Note: the PDK is modified. The flow below ran on IHP SG13G2 with a modified .lib file, in which the cells' delays, pin capacitances and power were randomly rescaled. The results are therefore not those of the original IHP SG13G2. The other PDK files (.lef, .gds, wire RC) are unchanged.

==> src/rtl/guess_pkg.sv <==
// Shared types and constants for the guessing-game round controller.
// Holds FSM state, compare result and the round-to-digit-count map.
package guess_pkg;

  typedef enum logic [2:0] {
    S_IDLE,
    S_LOAD,
    S_SETTLE,
    S_WAIT,
    S_COMPARE,
    S_WIN,
    S_LOSE
  } gc_state_t;

  typedef enum logic [1:0] {
    LT,
    EQ,
    GT
  } cmp_t;

  // [2] = hundreds, [1] = tens, [0] = ones
  typedef logic [2:0][3:0] bcd3_t;

  localparam int ROUNDS_PER_LEVEL = 3;

  localparam logic [3:0] LVL1_LAST =
    4'(ROUNDS_PER_LEVEL);
  localparam logic [3:0] LVL2_LAST =
    4'(2 * ROUNDS_PER_LEVEL);

  function automatic logic [1:0] max_digit_of(
    input logic [3:0] rnd
  );
    logic [1:0] m;
    if (rnd == 4'd0)
      m = 2'd0;
    else if (rnd <= LVL1_LAST)
      m = 2'd1;
    else if (rnd <= LVL2_LAST)
      m = 2'd2;
    else
      m = 2'd3;
    return m;
  endfunction

endpackage

==> src/rtl/bcd3_compare.sv <==
// Combinational three-digit BCD comparator.
// Also flags digits that are not legal BCD or not in play.
module bcd3_compare
  import guess_pkg::*;
(
  input  bcd3_t      guess,
  input  bcd3_t      target,
  input  logic [1:0] max_digit,
  output cmp_t       result,
  output logic       valid
);

  // Most significant differing digit decides.
  always_comb begin
    result = EQ;
    priority case (1'b1)
      guess[2] != target[2]:
        result = (guess[2] > target[2]) ? GT : LT;
      guess[1] != target[1]:
        result = (guess[1] > target[1]) ? GT : LT;
      guess[0] != target[0]:
        result = (guess[0] > target[0]) ? GT : LT;
      default:
        result = EQ;
    endcase
  end

  always_comb begin
    valid = 1'b1;
    for (int i = 0; i < 3; i++) begin
      if (guess[i] > 4'd9)
        valid = 1'b0;
      if (guess[i] != 4'd0 && 2'(i) >= max_digit)
        valid = 1'b0;
    end
  end

endmodule

==> config.mk <==
export PLATFORM = ihp-sg13g2
export DESIGN_NAME = bcd3_compare
export DESIGN_NICKNAME = d
export VERILOG_FILES = /design/src/rtl/guess_pkg.sv /design/src/rtl/bcd3_compare.sv
export SDC_FILE = /design/constraint.sdc
export NUM_CORES = 1
export LEC_CHECK = 0
export BUFFER_PORTS_ARGS = -buffer_cell sg13g2_buf_2
export CAP_MARGIN = 0
export CORE_AREA = 18 18 81 84
export DETAILED_ROUTE_END_ITERATION = 16
export DIE_AREA = 0 0 99 102
export GPL_ROUTABILITY_DRIVEN = 0
export GPL_TIMING_DRIVEN = 0
export LIB_FILES = /design/modified/sg13g2_stdcell_typ_1p20V_25C.lib
export PLACE_DENSITY = 0.38
export SLEW_MARGIN = 20
export SYNTH_ARGS = -nofsm -noshare
export SYNTH_HDL_FRONTEND = slang
export SYNTH_SLANG_ARGS = --single-unit
==> constraint.sdc <==
create_clock -name vclk -period 0.8
set_input_delay 0.12 -clock vclk [all_inputs]
set_output_delay 0.12 -clock vclk [all_outputs]
set_load 0.01 [all_outputs]
==> ihp-sg13g2_excerpts/config.mk <==
# Some lines of ihp-sg13g2/config.mk
# The design's config.mk overrides what is set with ?=.
export DONT_USE_CELLS += \
sg13g2_lgcp_1 \
sg13g2_sighold \
sg13g2_slgcp_1 \
sg13g2_dfrbp_2
export MIN_ROUTING_LAYER    ?= Metal2
export MAX_ROUTING_LAYER    ?= Metal5
==> ihp-sg13g2_excerpts/tech.lef <==
# Some lines of ihp-sg13g2/lef/sg13g2_tech.lef
LAYER Metal2
  TYPE ROUTING ;
  DIRECTION VERTICAL ;
  PITCH 0.48 ;
  WIDTH 0.20 ;
END Metal2
LAYER Metal3
  TYPE ROUTING ;
  DIRECTION HORIZONTAL ;
  PITCH 0.42 ;
  WIDTH 0.20 ;
END Metal3
LAYER Metal4
  TYPE ROUTING ;
  DIRECTION VERTICAL ;
  PITCH 0.48 ;
  WIDTH 0.20 ;
END Metal4
LAYER Metal5
  TYPE ROUTING ;
  DIRECTION HORIZONTAL ;
  PITCH 0.42 ;
  WIDTH 0.20 ;
END Metal5
# Some lines of ihp-sg13g2/lef/sg13g2_stdcell.lef
SITE CoreSite
  CLASS CORE ;
  SIZE 0.48 BY 3.78 ;
END CoreSite
==> ihp-sg13g2_excerpts/setRC.tcl <==
# Some lines of ihp-sg13g2/setRC.tcl
# kohm/um and pF/um, for estimates until the routed wires are extracted.
set_layer_rc -layer Metal2 -resistance 2.53519E-03 -capacitance 1.69121E-04
set_layer_rc -layer Metal3 -resistance 1.54329E-03 -capacitance 1.82832E-04
set_layer_rc -layer Metal4 -resistance 6.31424E-04 -capacitance 1.66454E-04
set_layer_rc -layer Metal5 -resistance 6.84051E-04 -capacitance 8.57431E-05
set_wire_rc -signal -resistance 2.07259E-03 -capacitance 1.73072E-04
set_wire_rc -clock -resistance 2.48603E-03 -capacitance 1.44812E-04
==> ihp-sg13g2_excerpts/modified/cells.lib <==
/* modified .lib: these are not the original PDK's values */
/* Excerpt of the modified library that the flow read. It holds, for a selection of cell families,
   the type with the most instances after synthesis of run 1. It also covers part of the worst setup
   path after layout of run 1. Some of that path's arcs have their delay table, with only the index
   points near the path's slews and loads. Where several tables fit an arc's edges, the slowest sets
   its delay; tables that set no delay on this path are left out. Further tables are examples, with
   their first few index points only. Everything else is left out. */
/* /design/modified/sg13g2_stdcell_typ_1p20V_25C.lib (modified) */
library (sg13g2_stdcell_typ_1p20V_25C) {
  delay_model : table_lookup;
  capacitive_load_unit (1,pf);
  leakage_power_unit : "1pW";
  time_unit : "1ns";
  voltage_unit : "1V";
  nom_voltage : 1.2;
  power_lut_template (POWER_7x7ds1) {
    variable_1 : input_transition_time;
    variable_2 : total_output_net_capacitance;
  }
  lu_table_template (TIMING_DELAY_7x7ds1) {
    variable_1 : input_net_transition;
    variable_2 : total_output_net_capacitance;
  }
  cell (sg13g2_a221oi_1) {
    area : 14.5152;
    cell_leakage_power : 119.971;
    pin (Y) {
      direction : "output";
      function : "!((A1*A2)+(B1*B2)+C1)";
      max_capacitance : 0.3;
      timing () {
        related_pin : "A1";
        timing_sense : negative_unate;
        timing_type : combinational;
        when : "(A2 * B1 * !B2 * !C1)";
        cell_rise (TIMING_DELAY_7x7ds1) {
          index_1 ("0.0186, 0.0966, 0.174");
          index_2 ("0.001, 0.0234");
          values ( \
            "0.0993147, 0.285836", \
            "0.125677, 0.314154", \
            "0.143974, 0.3355" \
          );
        }
      }
      timing () {
        related_pin : "C1";
        timing_sense : negative_unate;
        timing_type : combinational;
        when : "(A1 * !A2 * !B1 * !B2)";
        cell_fall (TIMING_DELAY_7x7ds1) {
          index_1 ("0.0966, 0.174, 0.3294");
          index_2 ("0.001, 0.0234");
          values ( \
            "0.0467212, 0.114561", \
            "0.0593811, 0.147195", \
            "0.0759139, 0.196422" \
          );
        }
      }
      internal_power () {
        related_pin : "C1";
        rise_power (POWER_7x7ds1) {
          index_1 ("0.0186, 0.0966");
          index_2 ("0.001, 0.0234");
          values ( \
            "0.00500817, 0.00542808", \
            "0.00481562, 0.00510692" \
          );
        }
      }
    }
    pin (A1) {
      direction : "input";
      capacitance : 0.00353019;
      rise_capacitance : 0.00350009;
      fall_capacitance : 0.0035603;
    }
    pin (A2) {
      direction : "input";
      capacitance : 0.00357294;
      rise_capacitance : 0.0036304;
      fall_capacitance : 0.00351549;
    }
    pin (B1) {
      direction : "input";
      capacitance : 0.00348019;
      rise_capacitance : 0.00347029;
      fall_capacitance : 0.00349009;
    }
    pin (B2) {
      direction : "input";
      capacitance : 0.0035945;
      rise_capacitance : 0.00367145;
      fall_capacitance : 0.00351757;
    }
    pin (C1) {
      direction : "input";
      capacitance : 0.00339852;
      rise_capacitance : 0.00349071;
      fall_capacitance : 0.00330633;
    }
  }
  cell (sg13g2_and2_1) {
    area : 9.072;
    cell_leakage_power : 115.592;
    pin (X) {
      direction : "output";
      function : "(A*B)";
      max_capacitance : 0.3;
      timing () {
        related_pin : "A";
        timing_sense : positive_unate;
        timing_type : combinational;
        cell_rise (TIMING_DELAY_7x7ds1) {
          index_1 ("0.0186, 0.0966, 0.174");
          index_2 ("0.001, 0.0234");
          values ( \
            "0.0417674, 0.0851017", \
            "0.0620469, 0.105994", \
            "0.0753549, 0.119823" \
          );
        }
      }
    }
    pin (A) {
      direction : "input";
      capacitance : 0.00287309;
      rise_capacitance : 0.00287514;
      fall_capacitance : 0.00287104;
    }
    pin (B) {
      direction : "input";
      capacitance : 0.00286582;
      rise_capacitance : 0.00292613;
      fall_capacitance : 0.0028055;
    }
  }
  cell (sg13g2_buf_8) {
    area : 23.5872;
    pin (X) {
      direction : "output";
      function : "A";
      max_capacitance : 2.4;
      timing () {
        related_pin : "A";
        timing_sense : positive_unate;
        timing_type : combinational;
        cell_rise (TIMING_DELAY_7x7ds1) {
          index_1 ("0.0186, 0.0966, 0.174");
          index_2 ("0.001, 0.1872");
          values ( \
            "0.0463724, 0.10683", \
            "0.0777532, 0.139187", \
            "0.0981691, 0.161232" \
          );
        }
      }
    }
    pin (A) {
      direction : "input";
      capacitance : 0.00839446;
      rise_capacitance : 0.00853467;
      fall_capacitance : 0.00825427;
    }
  }
  cell (sg13g2_inv_1) {
    area : 5.4432;
    cell_leakage_power : 71.8236;
    pin (Y) {
      direction : "output";
      function : "!(A)";
      max_capacitance : 0.3;
    }
    pin (A) {
      direction : "input";
      capacitance : 0.00349829;
      rise_capacitance : 0.00356142;
      fall_capacitance : 0.00343517;
    }
  }
  cell (sg13g2_inv_4) {
    area : 10.8864;
    pin (Y) {
      direction : "output";
      function : "!(A)";
      max_capacitance : 1.2;
      timing () {
        related_pin : "A";
        timing_sense : negative_unate;
        timing_type : combinational;
        cell_fall (TIMING_DELAY_7x7ds1) {
          index_1 ("0.0186, 0.0966");
          index_2 ("0.001, 0.0936");
          values ( \
            "0.0148008, 0.065624", \
            "0.0291021, 0.107086" \
          );
        }
      }
    }
    pin (A) {
      direction : "input";
      capacitance : 0.0136897;
      rise_capacitance : 0.0139352;
      fall_capacitance : 0.0134442;
    }
  }
  cell (sg13g2_nand2b_1) {
    area : 9.072;
    cell_leakage_power : 95.1773;
    pin (Y) {
      direction : "output";
      function : "!(!A_N*B)";
      max_capacitance : 0.3;
      timing () {
        related_pin : "A_N";
        timing_sense : positive_unate;
        timing_type : combinational;
        cell_rise (TIMING_DELAY_7x7ds1) {
          index_1 ("0.0186, 0.0966");
          index_2 ("0.001, 0.0234, 0.039");
          values ( \
            "0.0343793, 0.0775916, 0.106315", \
            "0.0563911, 0.0999801, 0.128827" \
          );
        }
      }
    }
    pin (A_N) {
      direction : "input";
      capacitance : 0.00269062;
      rise_capacitance : 0.00272652;
      fall_capacitance : 0.00265471;
    }
    pin (B) {
      direction : "input";
      capacitance : 0.00363044;
      rise_capacitance : 0.00377245;
      fall_capacitance : 0.00348845;
    }
  }
  cell (sg13g2_nor2b_1) {
    area : 9.072;
    cell_leakage_power : 117.232;
    pin (Y) {
      direction : "output";
      function : "!(A+!B_N)";
      max_capacitance : 0.3;
      timing () {
        related_pin : "A";
        timing_sense : negative_unate;
        timing_type : combinational;
        cell_rise (TIMING_DELAY_7x7ds1) {
          index_1 ("0.0186, 0.0966, 0.174");
          index_2 ("0.001, 0.0234");
          values ( \
            "0.0243722, 0.115981", \
            "0.0401953, 0.140318", \
            "0.0487252, 0.163393" \
          );
        }
      }
      internal_power () {
        related_pin : "B_N";
        rise_power (POWER_7x7ds1) {
          index_1 ("0.0186, 0.0966");
          index_2 ("0.001, 0.0234, 0.039");
          values ( \
            "0.00436584, 0.0045332, 0.00452125", \
            "0.00426615, 0.00448037, 0.00457411" \
          );
        }
      }
    }
    pin (A) {
      direction : "input";
      capacitance : 0.00280654;
      rise_capacitance : 0.00287748;
      fall_capacitance : 0.0027356;
    }
    pin (B_N) {
      direction : "input";
      capacitance : 0.00217529;
      rise_capacitance : 0.00220428;
      fall_capacitance : 0.00214631;
    }
  }
  cell (sg13g2_o21ai_1) {
    area : 9.072;
    cell_leakage_power : 116.509;
    pin (Y) {
      direction : "output";
      function : "!((A1+A2)*B1)";
      max_capacitance : 0.3;
      timing () {
        related_pin : "A1";
        timing_sense : negative_unate;
        timing_type : combinational;
        cell_rise (TIMING_DELAY_7x7ds1) {
          index_1 ("0.0186, 0.0966, 0.174");
          index_2 ("0.001, 0.0234");
          values ( \
            "0.0541416, 0.181138", \
            "0.0772321, 0.207386", \
            "0.092246, 0.22985" \
          );
        }
      }
    }
    pin (A1) {
      direction : "input";
      capacitance : 0.00482132;
      rise_capacitance : 0.00495378;
      fall_capacitance : 0.00468886;
    }
    pin (A2) {
      direction : "input";
      capacitance : 0.00477706;
      rise_capacitance : 0.00504438;
      fall_capacitance : 0.00450973;
    }
    pin (B1) {
      direction : "input";
      capacitance : 0.00458977;
      rise_capacitance : 0.00471846;
      fall_capacitance : 0.00446109;
    }
  }
  cell (sg13g2_or4_1) {
    area : 14.5152;
    cell_leakage_power : 191.128;
    pin (X) {
      direction : "output";
      function : "(A+B+C+D)";
      max_capacitance : 0.3;
      timing () {
        related_pin : "D";
        timing_sense : positive_unate;
        timing_type : combinational;
        cell_fall (TIMING_DELAY_7x7ds1) {
          index_1 ("0.0186, 0.0966, 0.174");
          index_2 ("0.001, 0.0234, 0.039");
          values ( \
            "0.109759, 0.177402, 0.210081", \
            "0.129929, 0.197849, 0.230231", \
            "0.148627, 0.216858, 0.249478" \
          );
        }
      }
    }
    pin (A) {
      direction : "input";
      capacitance : 0.00263961;
      rise_capacitance : 0.00265304;
      fall_capacitance : 0.00262617;
    }
    pin (B) {
      direction : "input";
      capacitance : 0.00254709;
      rise_capacitance : 0.0025829;
      fall_capacitance : 0.0025113;
    }
    pin (C) {
      direction : "input";
      capacitance : 0.00251368;
      rise_capacitance : 0.00256568;
      fall_capacitance : 0.00246169;
    }
    pin (D) {
      direction : "input";
      capacitance : 0.00242994;
      rise_capacitance : 0.0025363;
      fall_capacitance : 0.00232357;
    }
  }
  cell (sg13g2_xnor2_1) {
    area : 14.5152;
    cell_leakage_power : 260.988;
    pin (Y) {
      direction : "output";
      function : "!(A^B)";
      max_capacitance : 0.3;
      timing () {
        related_pin : "A";
        timing_sense : non_unate;
        timing_type : combinational;
        cell_rise (TIMING_DELAY_7x7ds1) {
          index_1 ("0.0186, 0.0966");
          index_2 ("0.001, 0.0234, 0.039");
          values ( \
            "0.0331816, 0.113713, 0.168572", \
            "0.0499821, 0.133336, 0.188416" \
          );
        }
      }
      internal_power () {
        related_pin : "B";
        rise_power (POWER_7x7ds1) {
          index_1 ("0.0186, 0.0966");
          index_2 ("0.001, 0.0234, 0.039");
          values ( \
            "0.00731829, 0.00728787, 0.00712184", \
            "0.00700807, 0.00715311, 0.00711787" \
          );
        }
      }
    }
    pin (A) {
      direction : "input";
      capacitance : 0.0062964;
      rise_capacitance : 0.00633358;
      fall_capacitance : 0.00625923;
    }
    pin (B) {
      direction : "input";
      capacitance : 0.00569891;
      rise_capacitance : 0.00572276;
      fall_capacitance : 0.00567505;
    }
  }
}
Results with the modified .lib:
* Use of the excerpt's cells after synthesis of run 1
Cells by type:
- nor2b_1 | count 8, area 72.6 µm²
- xnor2_1 | count 7, area 101.6 µm²
- o21ai_1 | count 7, area 63.5 µm²
- nand2b_1 | count 6, area 54.4 µm²
- a221oi_1 | count 5, area 72.6 µm²
- inv_1 | count 4, area 21.8 µm²
- and2_1 | count 2, area 18.1 µm²
- or4_1 | count 1, area 14.5 µm²
- inv_4 | count 1, area 10.9 µm²
- types not in the excerpt (9) | count 21, area 215.9 µm²
- all cells | count 62, area 645.9 µm²

* Worst setup path after layout of run 1, arc by arc
Loads are pin plus wire capacitance. Wire resistance can move a delay away from a plain table lookup.
Launch: kind input -> output, input arrival 0.1200 ns
Arc by arc:
- buf_8 | arc A->X, edges rise->rise, wire delay to the input 0.0001 ns, input slew 0.0002 ns, fanout 4, load capacitance 0.0319 pF, cell delay 0.0488 ns, output arrival 0.1689 ns
- inv_4 | arc A->Y, edges rise->fall, wire delay to the input 0.0003 ns, input slew 0.0229 ns, fanout 2, load capacitance 0.0096 pF, cell delay 0.0204 ns, output arrival 0.1896 ns
- a221oi_1 | arc A1->Y, edges fall->rise, wire delay to the input 0.0001 ns, input slew 0.0129 ns, fanout 1, load capacitance 0.0059 pF, cell delay 0.1379 ns, output arrival 0.3276 ns
- a221oi_1 | arc C1->Y, edges rise->fall, wire delay to the input 0.0001 ns, input slew 0.1291 ns, fanout 1, load capacitance 0.0033 pF, cell delay 0.0598 ns, output arrival 0.3875 ns
- or4_1 | arc D->X, edges fall->fall, wire delay to the input 0.0000 ns, input slew 0.0642 ns, fanout 1, load capacitance 0.0070 pF, cell delay 0.1395 ns, output arrival 0.5271 ns
- a221oi_1 | arc A1->Y, edges fall->rise, wire delay to the input 0.0001 ns, input slew 0.0412 ns, fanout 1, load capacitance 0.0050 pF, cell delay 0.1403 ns, output arrival 0.6674 ns
- buf_2 | arc A->X, edges rise->rise, wire delay to the input 0.0000 ns, input slew 0.1205 ns, fanout 1, load capacitance 0.0130 pF, cell delay 0.0994 ns, output arrival 0.7668 ns
At the end point: arrival time 0.7670 ns, data required time 0.6800 ns, slack -0.0870 ns

Results with the modified .lib:
==> summary.txt, run 1 <==
Status
  – Status: finished, violations left
  – Failing checks: negative setup slack

Floorplanning
  – Row cnt: 17
  – Num tapcells: 0
  – Die Width: 99 um
  – I/O Pins: 29
  – Vert. Die Dim: 102 um
  – Core Area: 0.00401 mm2
  – Die area: 0.0101 mm2
  – Initial Util: 16.1%

Timing
  – Fin crit share: 111%
  – Final setup fails: 1
  – Slew @ Worst Pin: 0.174 ns
  – Tightest hold margin: 0.423 ns
  – Max Clk Rate: 1.13 GHz
  – Rel. slew slack: 93.1%
  – Crit path time final: 0.887 ns
  – Unrepaired setup endpoints after global routing: true
  – Max-fanout violation count: 0
  – Final hold violation count: 0
  – Setup TNS: -0.0871 ns
  – Slew Limit Fails: 0
  – PnR worst setup slack: -0.0871 ns

Worst hold path
  – Min-delay worst type: in2out

Synth
  – Mapped Area: 646 um2
  – Avg Cell Area, Syn: 10.4 um2
  – Synth warn: 0
  – Synthesized Nets: 88
  – Unique masters post-synth: 18
  – Sequential area share after synthesis: 0%
  – Cells after synthesis: 62

Detailed routing
  – DR WL/cell: 22.1 um
  – Drt drc: 0
  – DR WL Metal4: 0 um
  – 1st-pass router iterations: 2
  – DR vias: 492
  – DRT Metal2 WL: 1110 um
  – Antenna Nets Post-Route: 0
  – Vias/cell: 5.29
  – Final wirelength: 2050 um
  – DR iter-0 viols: 14
  – WL Metal3: 941 um
  – Top Layer Used: Metal3

Worst setup path
  – CP bufs+invs: 3
  – Slowest stage cell, crit path: a221oi_1
  – Worst EP required: 0.68 ns
  – Worst EP arrival: 0.77 ns
  – Critical path launch point type: input port
  – Crit path max fanout: 4
  – Crit-path leading delay family: compound AO/OA/AOI/OAI gates
  – Critical path class: in2out
  – Critical Path Most Common Cell: a221oi_1
  – Setup crit end kind: output pin
  – Slowest stage delay, CP: 0.14 ns
  – Crit-path cells: buf_8, inv_4, a221oi_1, a221oi_1, or4_1, a221oi_1, buf_2

Place
  – Area after DPL: 909 um2
  – Pre-CTS setup slack: -0.137 ns
  – Number of port buffers: 29
  – Placed Cells: 91
  – Dpl hpwl: 1860 um

Power and ir drop
  – Seq pwr share: 0%
  – Logic power comb: 191 uW
  – Final Total Pwr: 192 uW
  – Pwr Density: 191 mW/mm2
  – Gate power share: 99.9%
  – Pwr top: combinational cells
  – Sequential power: 0 uW
  – Peak VDD IR: 0.649 mV
  – Leak Pwr: 266 nW
  – Sw frac: 44.8%
  – Psw: 85.9 uW
  – Internal power: 106 uW

Cells and area
  – Fin util: 25.0%
  – Clkbuf count: 0
  – Nets: 121
  – FFs & Latches: 0
  – Reg area: 0 um2
  – Area delta synth->final: 55.3%
  – Fin cells: 93
  – Commonest cells after routing, fill and taps aside: 25 x buf_2, 8 x nor2b_1, 7 x xnor2_1, 7 x o21ai_1, 6 x nand2b_1
  – Most common cell after layout, fill and taps aside: buf_2
  – Filler instances: 308
  – Multi-input logic area: 613 um2
  – Design Area, Final: 0.00100 mm2
  – Antenna Cells: 0
  – Share of layout cells above drive strength 1: 32.3%

Global routing
  – Vias in the first global route: 591
  – First-pass GRT wire length: 3380 um
  – Total grt overflow: 0
  – Antenna violations before repair: 0
  – Largest net degree at the start of global routing: 6
  – GRT Total Usage: 2.89%

Flow run
  – Max Cap Violations: 0

Clocking
  – Cts hold-fix bufs: 0
[what timing repair did]
| action | 4_1_cts | 5_1_grt |
|---|---|---|
| setup buffers | 2 | 0 |
| resized for setup | 7 | 0 |
| endpoints found under the setup margin | 1 | 1 |
| pin swaps | 5 | 5 |
[worst paths after layout]
kind	from	endpoint	slack [ns]	cells after the start
min	max_digit[1]	valid	0.42	4
max	guess[2]	result[1]	-0.09	7
[cells by family after synthesis]
kind of cell | share of synthesized area, %
AOI/OAI and AO/OA | 23.9
xor gates and xnor gates | 24.7
buffers and inverters | 5.06
and+or+nand+nor | 46.3
[worst min-delay path, stage by stage]
cell and delay (ns):
buf_2 0.06, nor2b_1 0.04, nor3_1 0.03, buf_2 0.06
[per-layer routing]
metal	up-vias	GRT usage [%]
Metal1	285	-
Metal2	207	7.01
Metal3	0	4.76
Metal4	0	0
Metal5	-	0
[Yosys cell counts, drive strengths merged]
| cell type | instances | area, um2 |
|---|---|---|
| and2 | 2 | 18.1 |
| nor2b | 8 | 72.6 |
| nand2 | 1 | 7.26 |
| xnor2 | 7 | 102 |
| nor2 | 4 | 29.0 |
| nand2b | 6 | 54.4 |
| xor2 | 4 | 58.1 |
| nand3b | 1 | 12.7 |
| nand4 | 2 | 21.8 |
| o21ai | 7 | 63.5 |
| nor3 | 2 | 18.1 |
| or4 | 1 | 14.5 |
| inv | 5 | 32.7 |
| nand3 | 2 | 18.1 |
| nor4 | 3 | 32.7 |
| a221oi | 5 | 72.6 |
| a21oi | 2 | 18.1 |
[layout make-up]
class | count | area share [%]
Inverter | 5 | 3.25
Multi-Input combinational cell | 57 | 61.1
Timing Repair Buffer | 31 | 35.6
[power by group through the flow]
stage                     clock, mW  combinational, mW  sequential (mW)
after floorplan                   0             0.0837                0
after global placement            0              0.172                0
after detailed placement          0              0.171                0
after CTS                         0              0.192                0
after global routing              0              0.212                0
(Power assumes the default switching activity.)
==> run 2: changes to the inputs <==
--- a/config.mk
+++ b/config.mk
@@ -13,7 +13,7 @@
 export GPL_ROUTABILITY_DRIVEN = 0
 export GPL_TIMING_DRIVEN = 0
 export LIB_FILES = /design/modified/sg13g2_stdcell_typ_1p20V_25C.lib
-export PLACE_DENSITY = 0.38
+export PLACE_DENSITY_LB_ADDON = 0.08
 export SLEW_MARGIN = 20
 export SYNTH_ARGS = -nofsm -noshare
 export SYNTH_HDL_FRONTEND = slang
Results with the modified .lib:
==> run 2 against run 1 <==
  * The flow still finishes with violations (negative setup slack)
  * Total power increased by 16%
  * Die area stayed put
  * Maximum frequency up 3.1%
  * Wire length grew 7.1%
  * Highest routed layer unchanged
==> summary.txt, run 2 (same netlist as run 1, synthesis figures left out) <==
Status
  – Status: finished, violations left
  – Failing checks: negative setup slack

Power and ir drop
  – Internal power: 129 uW
  – Gate power share: 99.9%
  – Sequential power: 0 uW
  – Seq pwr share: 0%
  – Logic power comb: 221 uW
  – Pwr top: combinational cells
  – Pwr Density: 193 mW/mm2
  – Sw frac: 41.8%
  – Psw: 92.6 uW
  – Peak VDD IR: 0.807 mV
  – Leak Pwr: 256 nW

Floorplanning
  – Row cnt: 17
  – Die area: 0.0101 mm2
  – Num tapcells: 0
  – Initial Util: 16.1%
  – Vert. Die Dim: 102 um
  – Die Width: 99 um
  – Core Area: 0.00401 mm2
  – I/O Pins: 29

Detailed routing
  – Drt drc: 0
  – Antenna Nets Post-Route: 0
  – DR iter-0 viols: 24
  – DR WL/cell: 22.2 um
  – DR WL Metal4: 0 um
  – DRT Metal2 WL: 1320 um
  – Vias/cell: 5.08
  – WL Metal3: 879 um
  – DR vias: 503
  – 1st-pass router iterations: 3
  – Final wirelength: 2200 um

Cells and area
  – Antenna Cells: 0
  – Design Area, Final: 0.00115 mm2
  – FFs & Latches: 0
  – Fin util: 28.7%
  – Most common cell after layout, fill and taps aside: buf_2
  – Nets: 127
  – Share of layout cells above drive strength 1: 33.3%
  – Clkbuf count: 0
  – Commonest cells after routing, fill and taps aside: 24 x buf_2, 8 x nor2b_1, 8 x buf_1
  – Area delta synth->final: 78.1%
  – Reg area: 0 um2

Place
  – Dpl hpwl: 1840 um
  – Area after DPL: 909 um2
  – Number of port buffers: 29

Global routing
  – GRT Total Usage: 2.96%
  – Largest net degree at the start of global routing: 6
  – Antenna violations before repair: 0
  – First-pass GRT wire length: 3440 um
  – Total grt overflow: 0
  – Vias in the first global route: 557

Timing
  – Final hold violation count: 0
  – Fin crit share: 108%
  – Unrepaired setup endpoints after global routing: true
  – Final setup fails: 1
  – Slew Limit Fails: 0
  – Rel. slew slack: 93.0%
  – Max Clk Rate: 1.16 GHz
  – Slew @ Worst Pin: 0.174 ns
  – Crit path time final: 0.861 ns
  – PnR worst setup slack: -0.0607 ns
  – Max-fanout violation count: 0

Worst hold path
  – Min-delay worst type: in2out

Worst setup path
  – Worst EP arrival: 0.74 ns
  – Critical path launch point type: input port
  – Worst EP required: 0.68 ns
  – Setup crit end kind: output pin
  – Critical path class: in2out
  – Crit path max fanout: 4

Clocking
  – Cts hold-fix bufs: 0

Flow run
  – Max Cap Violations: 0
==> run 2: stage by stage <==
| step | TNS (ns) | hold WS [ns] | std cells | setup slack (ns) | power, mW |
|---|---|---|---|---|---|
| 2_1_floorplan | 0 | 0.304 | 62 | 0.0582 | 0.0837 |
| 3_3_place_gp | -0.128 | 0.421 | 91 | -0.128 | 0.173 |
| 3_5_place_dp | -0.124 | 0.424 | 91 | -0.124 | 0.172 |
| 4_1_cts | -0.106 | 0.424 | 92 | -0.106 | 0.196 |
| 5_1_grt | -0.131 | 0.436 | 99 | -0.131 | 0.242 |
| 6_report | -0.0607 | 0.422 | 99 | -0.0607 | 0.222 |
==> run 2: path summary, 6_finish.rpt <==
path,start,to,slack (ns),cells past startpoint
max,target[2],result[1],-0.06,6
min,target[11],result[1],0.42,3
==> run 2: repair_timing <==
action,CTS,global route
setup buffers,1,7
pin swaps,5,8
hold endpoints to repair,0,0
endpoints found under the setup margin,1,1
resized for setup,8,8
==> run 2: routing by layer <==
| metal | part of all wire, % | track usage [%] | up-vias |
|---|---|---|---|
| Metal3 | 40 | 4.31 | 0 |
| Metal5 | 0 | 0 | - |
| Metal1 | - | - | 297 |
| Metal4 | 0 | 0 | 0 |
| Metal2 | 60 | 7.90 | 206 |
==> run 2: final cells by class <==
class                           count  area [um2]
Inverter                            5        45.4
Multi-Input combinational cell     57         624
Timing Repair Buffer               37         481
Fill cell                         303        2860
==> run 2: worst max-delay path: stages <==
cell and delay [ns]:
buf_16 0.05, a221oi_1 0.15, a221oi_1 0.06, or4_1 0.14, a221oi_1 0.13, buf_2 0.09
==> run 2: power groups by stage <==
stage	combinational, mW	sequential (mW)	clock (mW)
3_3_place_gp	0.173	0	0
4_1_cts	0.196	0	0
3_5_place_dp	0.172	0	0
5_1_grt	0.242	0	0
2_1_floorplan	0.0837	0	0
==> run 3: changes to the inputs <==
--- a/config.mk
+++ b/config.mk
@@ -18,3 +18,4 @@
 export SYNTH_ARGS = -nofsm -noshare
 export SYNTH_HDL_FRONTEND = slang
 export SYNTH_SLANG_ARGS = --single-unit
+export TNS_END_PERCENT = 5
==> constraint.sdc (replaced) <==
create_clock -name vclk -period 1.1
set_input_delay 0.165 -clock vclk [all_inputs]
set_output_delay 0.165 -clock vclk [all_outputs]
set_load 0.01 [all_outputs]
Results with the modified .lib:
==> run 3 against run 2 <==
  * The flow now finishes without violations
  * Worst setup slack improved by 0.15 ns
  * Non-clock buffer count down 8
  * Global-route usage decreased by 0.094 points
==> summary.txt, run 3 (same netlist as run 1, synthesis figures left out) <==
Timing
  – Unrepaired setup endpoints after global routing: false
  – Max-fanout violation count: 0
  – Crit path time final: 1.01 ns
  – Final hold violation count: 0
  – Rel. slew slack: 93.0%
  – Setup TNS: 0 ns
  – Slew @ Worst Pin: 0.176 ns
  – Fin crit share: 91.5%
  – PnR worst setup slack: 0.0935 ns
  – Max Clk Rate: 0.994 GHz
  – Slew Limit Fails: 0
  – Final setup fails: 0
  – Tightest hold margin: 0.511 ns

Detailed routing
  – Final wirelength: 1990 um
  – DR vias: 482
  – Antenna Nets Post-Route: 0
  – DR WL/cell: 21.9 um
  – Vias/cell: 5.30
  – Drt drc: 0
  – DR iter-0 viols: 12
  – 1st-pass router iterations: 4

Worst setup path
  – Worst EP arrival: 0.84 ns
  – Crit-path cells: buf_2, inv_4, a221oi_1, a221oi_1, or4_1, a221oi_1, buf_2
  – Slowest stage cell, crit path: a221oi_1
  – Worst EP required: 0.94 ns
  – Slowest stage delay, CP: 0.15 ns
  – Critical path launch point type: input port
  – Setup crit end kind: output pin
  – Crit path max fanout: 4
  – Critical path class: in2out
  – Critical Path Most Common Cell: a221oi_1

Clocking
  – Post-CTS Setup Repair Bufs: 0
  – CTS-repair resized insts: 0
  – Cts hold-fix bufs: 0

Cells and area
  – Fin cells: 91
  – Multi-input logic area: 613 um2
  – Fin util: 22.7%
  – Design Area, Final: 909 um2
  – Commonest cells after routing, fill and taps aside: 29 x buf_2, 8 x nor2b_1, 7 x xnor2_1, 7 x o21ai_1, 6 x nand2b_1
  – Clkbuf count: 0
  – Reg area: 0 um2
  – Antenna Cells: 0
  – Area delta synth->final: 40.7%
  – Most common cell after layout, fill and taps aside: buf_2
  – Share of layout cells above drive strength 1: 33.0%
  – Filler instances: 318
  – Nets: 119
  – FFs & Latches: 0

Power and ir drop
  – Leak Pwr: 272 nW
  – Logic power comb: 125 uW
  – Seq pwr share: 0%
  – Gate power share: 99.8%
  – Internal power: 62.9 uW
  – Sw frac: 49.6%
  – Final Total Pwr: 125 uW
  – Psw: 62.0 uW
  – Peak VDD IR: 0.611 mV
  – Pwr top: combinational cells
  – Pwr Density: 138 mW/mm2
  – Sequential power: 0 uW

Floorplanning
  – Initial Util: 16.1%
  – Num tapcells: 0
  – Die Width: 99 um
  – Row cnt: 17
  – Die area: 0.0101 mm2
  – Vert. Die Dim: 102 um
  – Core Area: 0.00401 mm2
  – I/O Pins: 29

Worst hold path
  – Min-delay worst type: in2out

Global routing
  – Vias in the first global route: 560
  – Antenna violations before repair: 0
  – Total grt overflow: 0
  – GRT Total Usage: 2.87%
  – Largest net degree at the start of global routing: 6
  – First-pass GRT wire length: 3330 um

Place
  – Dpl hpwl: 1840 um
  – Placed Cells: 91
  – Area after DPL: 909 um2
  – Number of port buffers: 29
  – Pre-CTS setup slack: 0.0855 ns

Flow run
  – Max Cap Violations: 0

Status
  – Status: finished, final reports clean
-- run 3: changes by cell type in the layout (fill, tap and decap cells not counted) --
cell	previous run	this run
inv_1	3	4
buf_2	24	29
inv_8	1	0
nand2b_1	5	6
a21oi_1	1	2
buf_1	8	0
a21oi_2	1	0
buf_8	1	0
buf_16	4	0
nand2b_2	1	0
-- run 3: area by class of cell --
type,instances,share of cell area [%]
inverters,5,3.59
repair buffers,29,28.9
multi-input cells,57,67.5
-- run 3: worst paths after layout --
path / from / to / slack (ns) / cells after the start
worst max-delay path: guess[2] / result[1] / 0.09 / 7
worst min-delay path: target[11] / result[1] / 0.51 / 3
-- run 3: routing by layer --
layer	vias to the layer above	routed length (um)	GRT usage, %
Metal3	0	828	4.24
Metal5	-	0	0
Metal1	281	-	-
Metal2	201	1160	7.57
Metal4	0	0	0
-- run 3: power by group through the flow --
stage | clock (mW) | combinational [mW] | sequential (mW)
2_1_floorplan | 0 | 0.0609 | 0
3_3_place_gp | 0 | 0.126 | 0
3_5_place_dp | 0 | 0.125 | 0
4_1_cts | 0 | 0.126 | 0
5_1_grt | 0 | 0.140 | 0
-- run 3: worst max-delay path: cells and delay by family --
family / cells / cell delay (ns)
compound gates: 3 / 0.34
buf+inv: 3 / 0.20
simple gates: 1 / 0.14
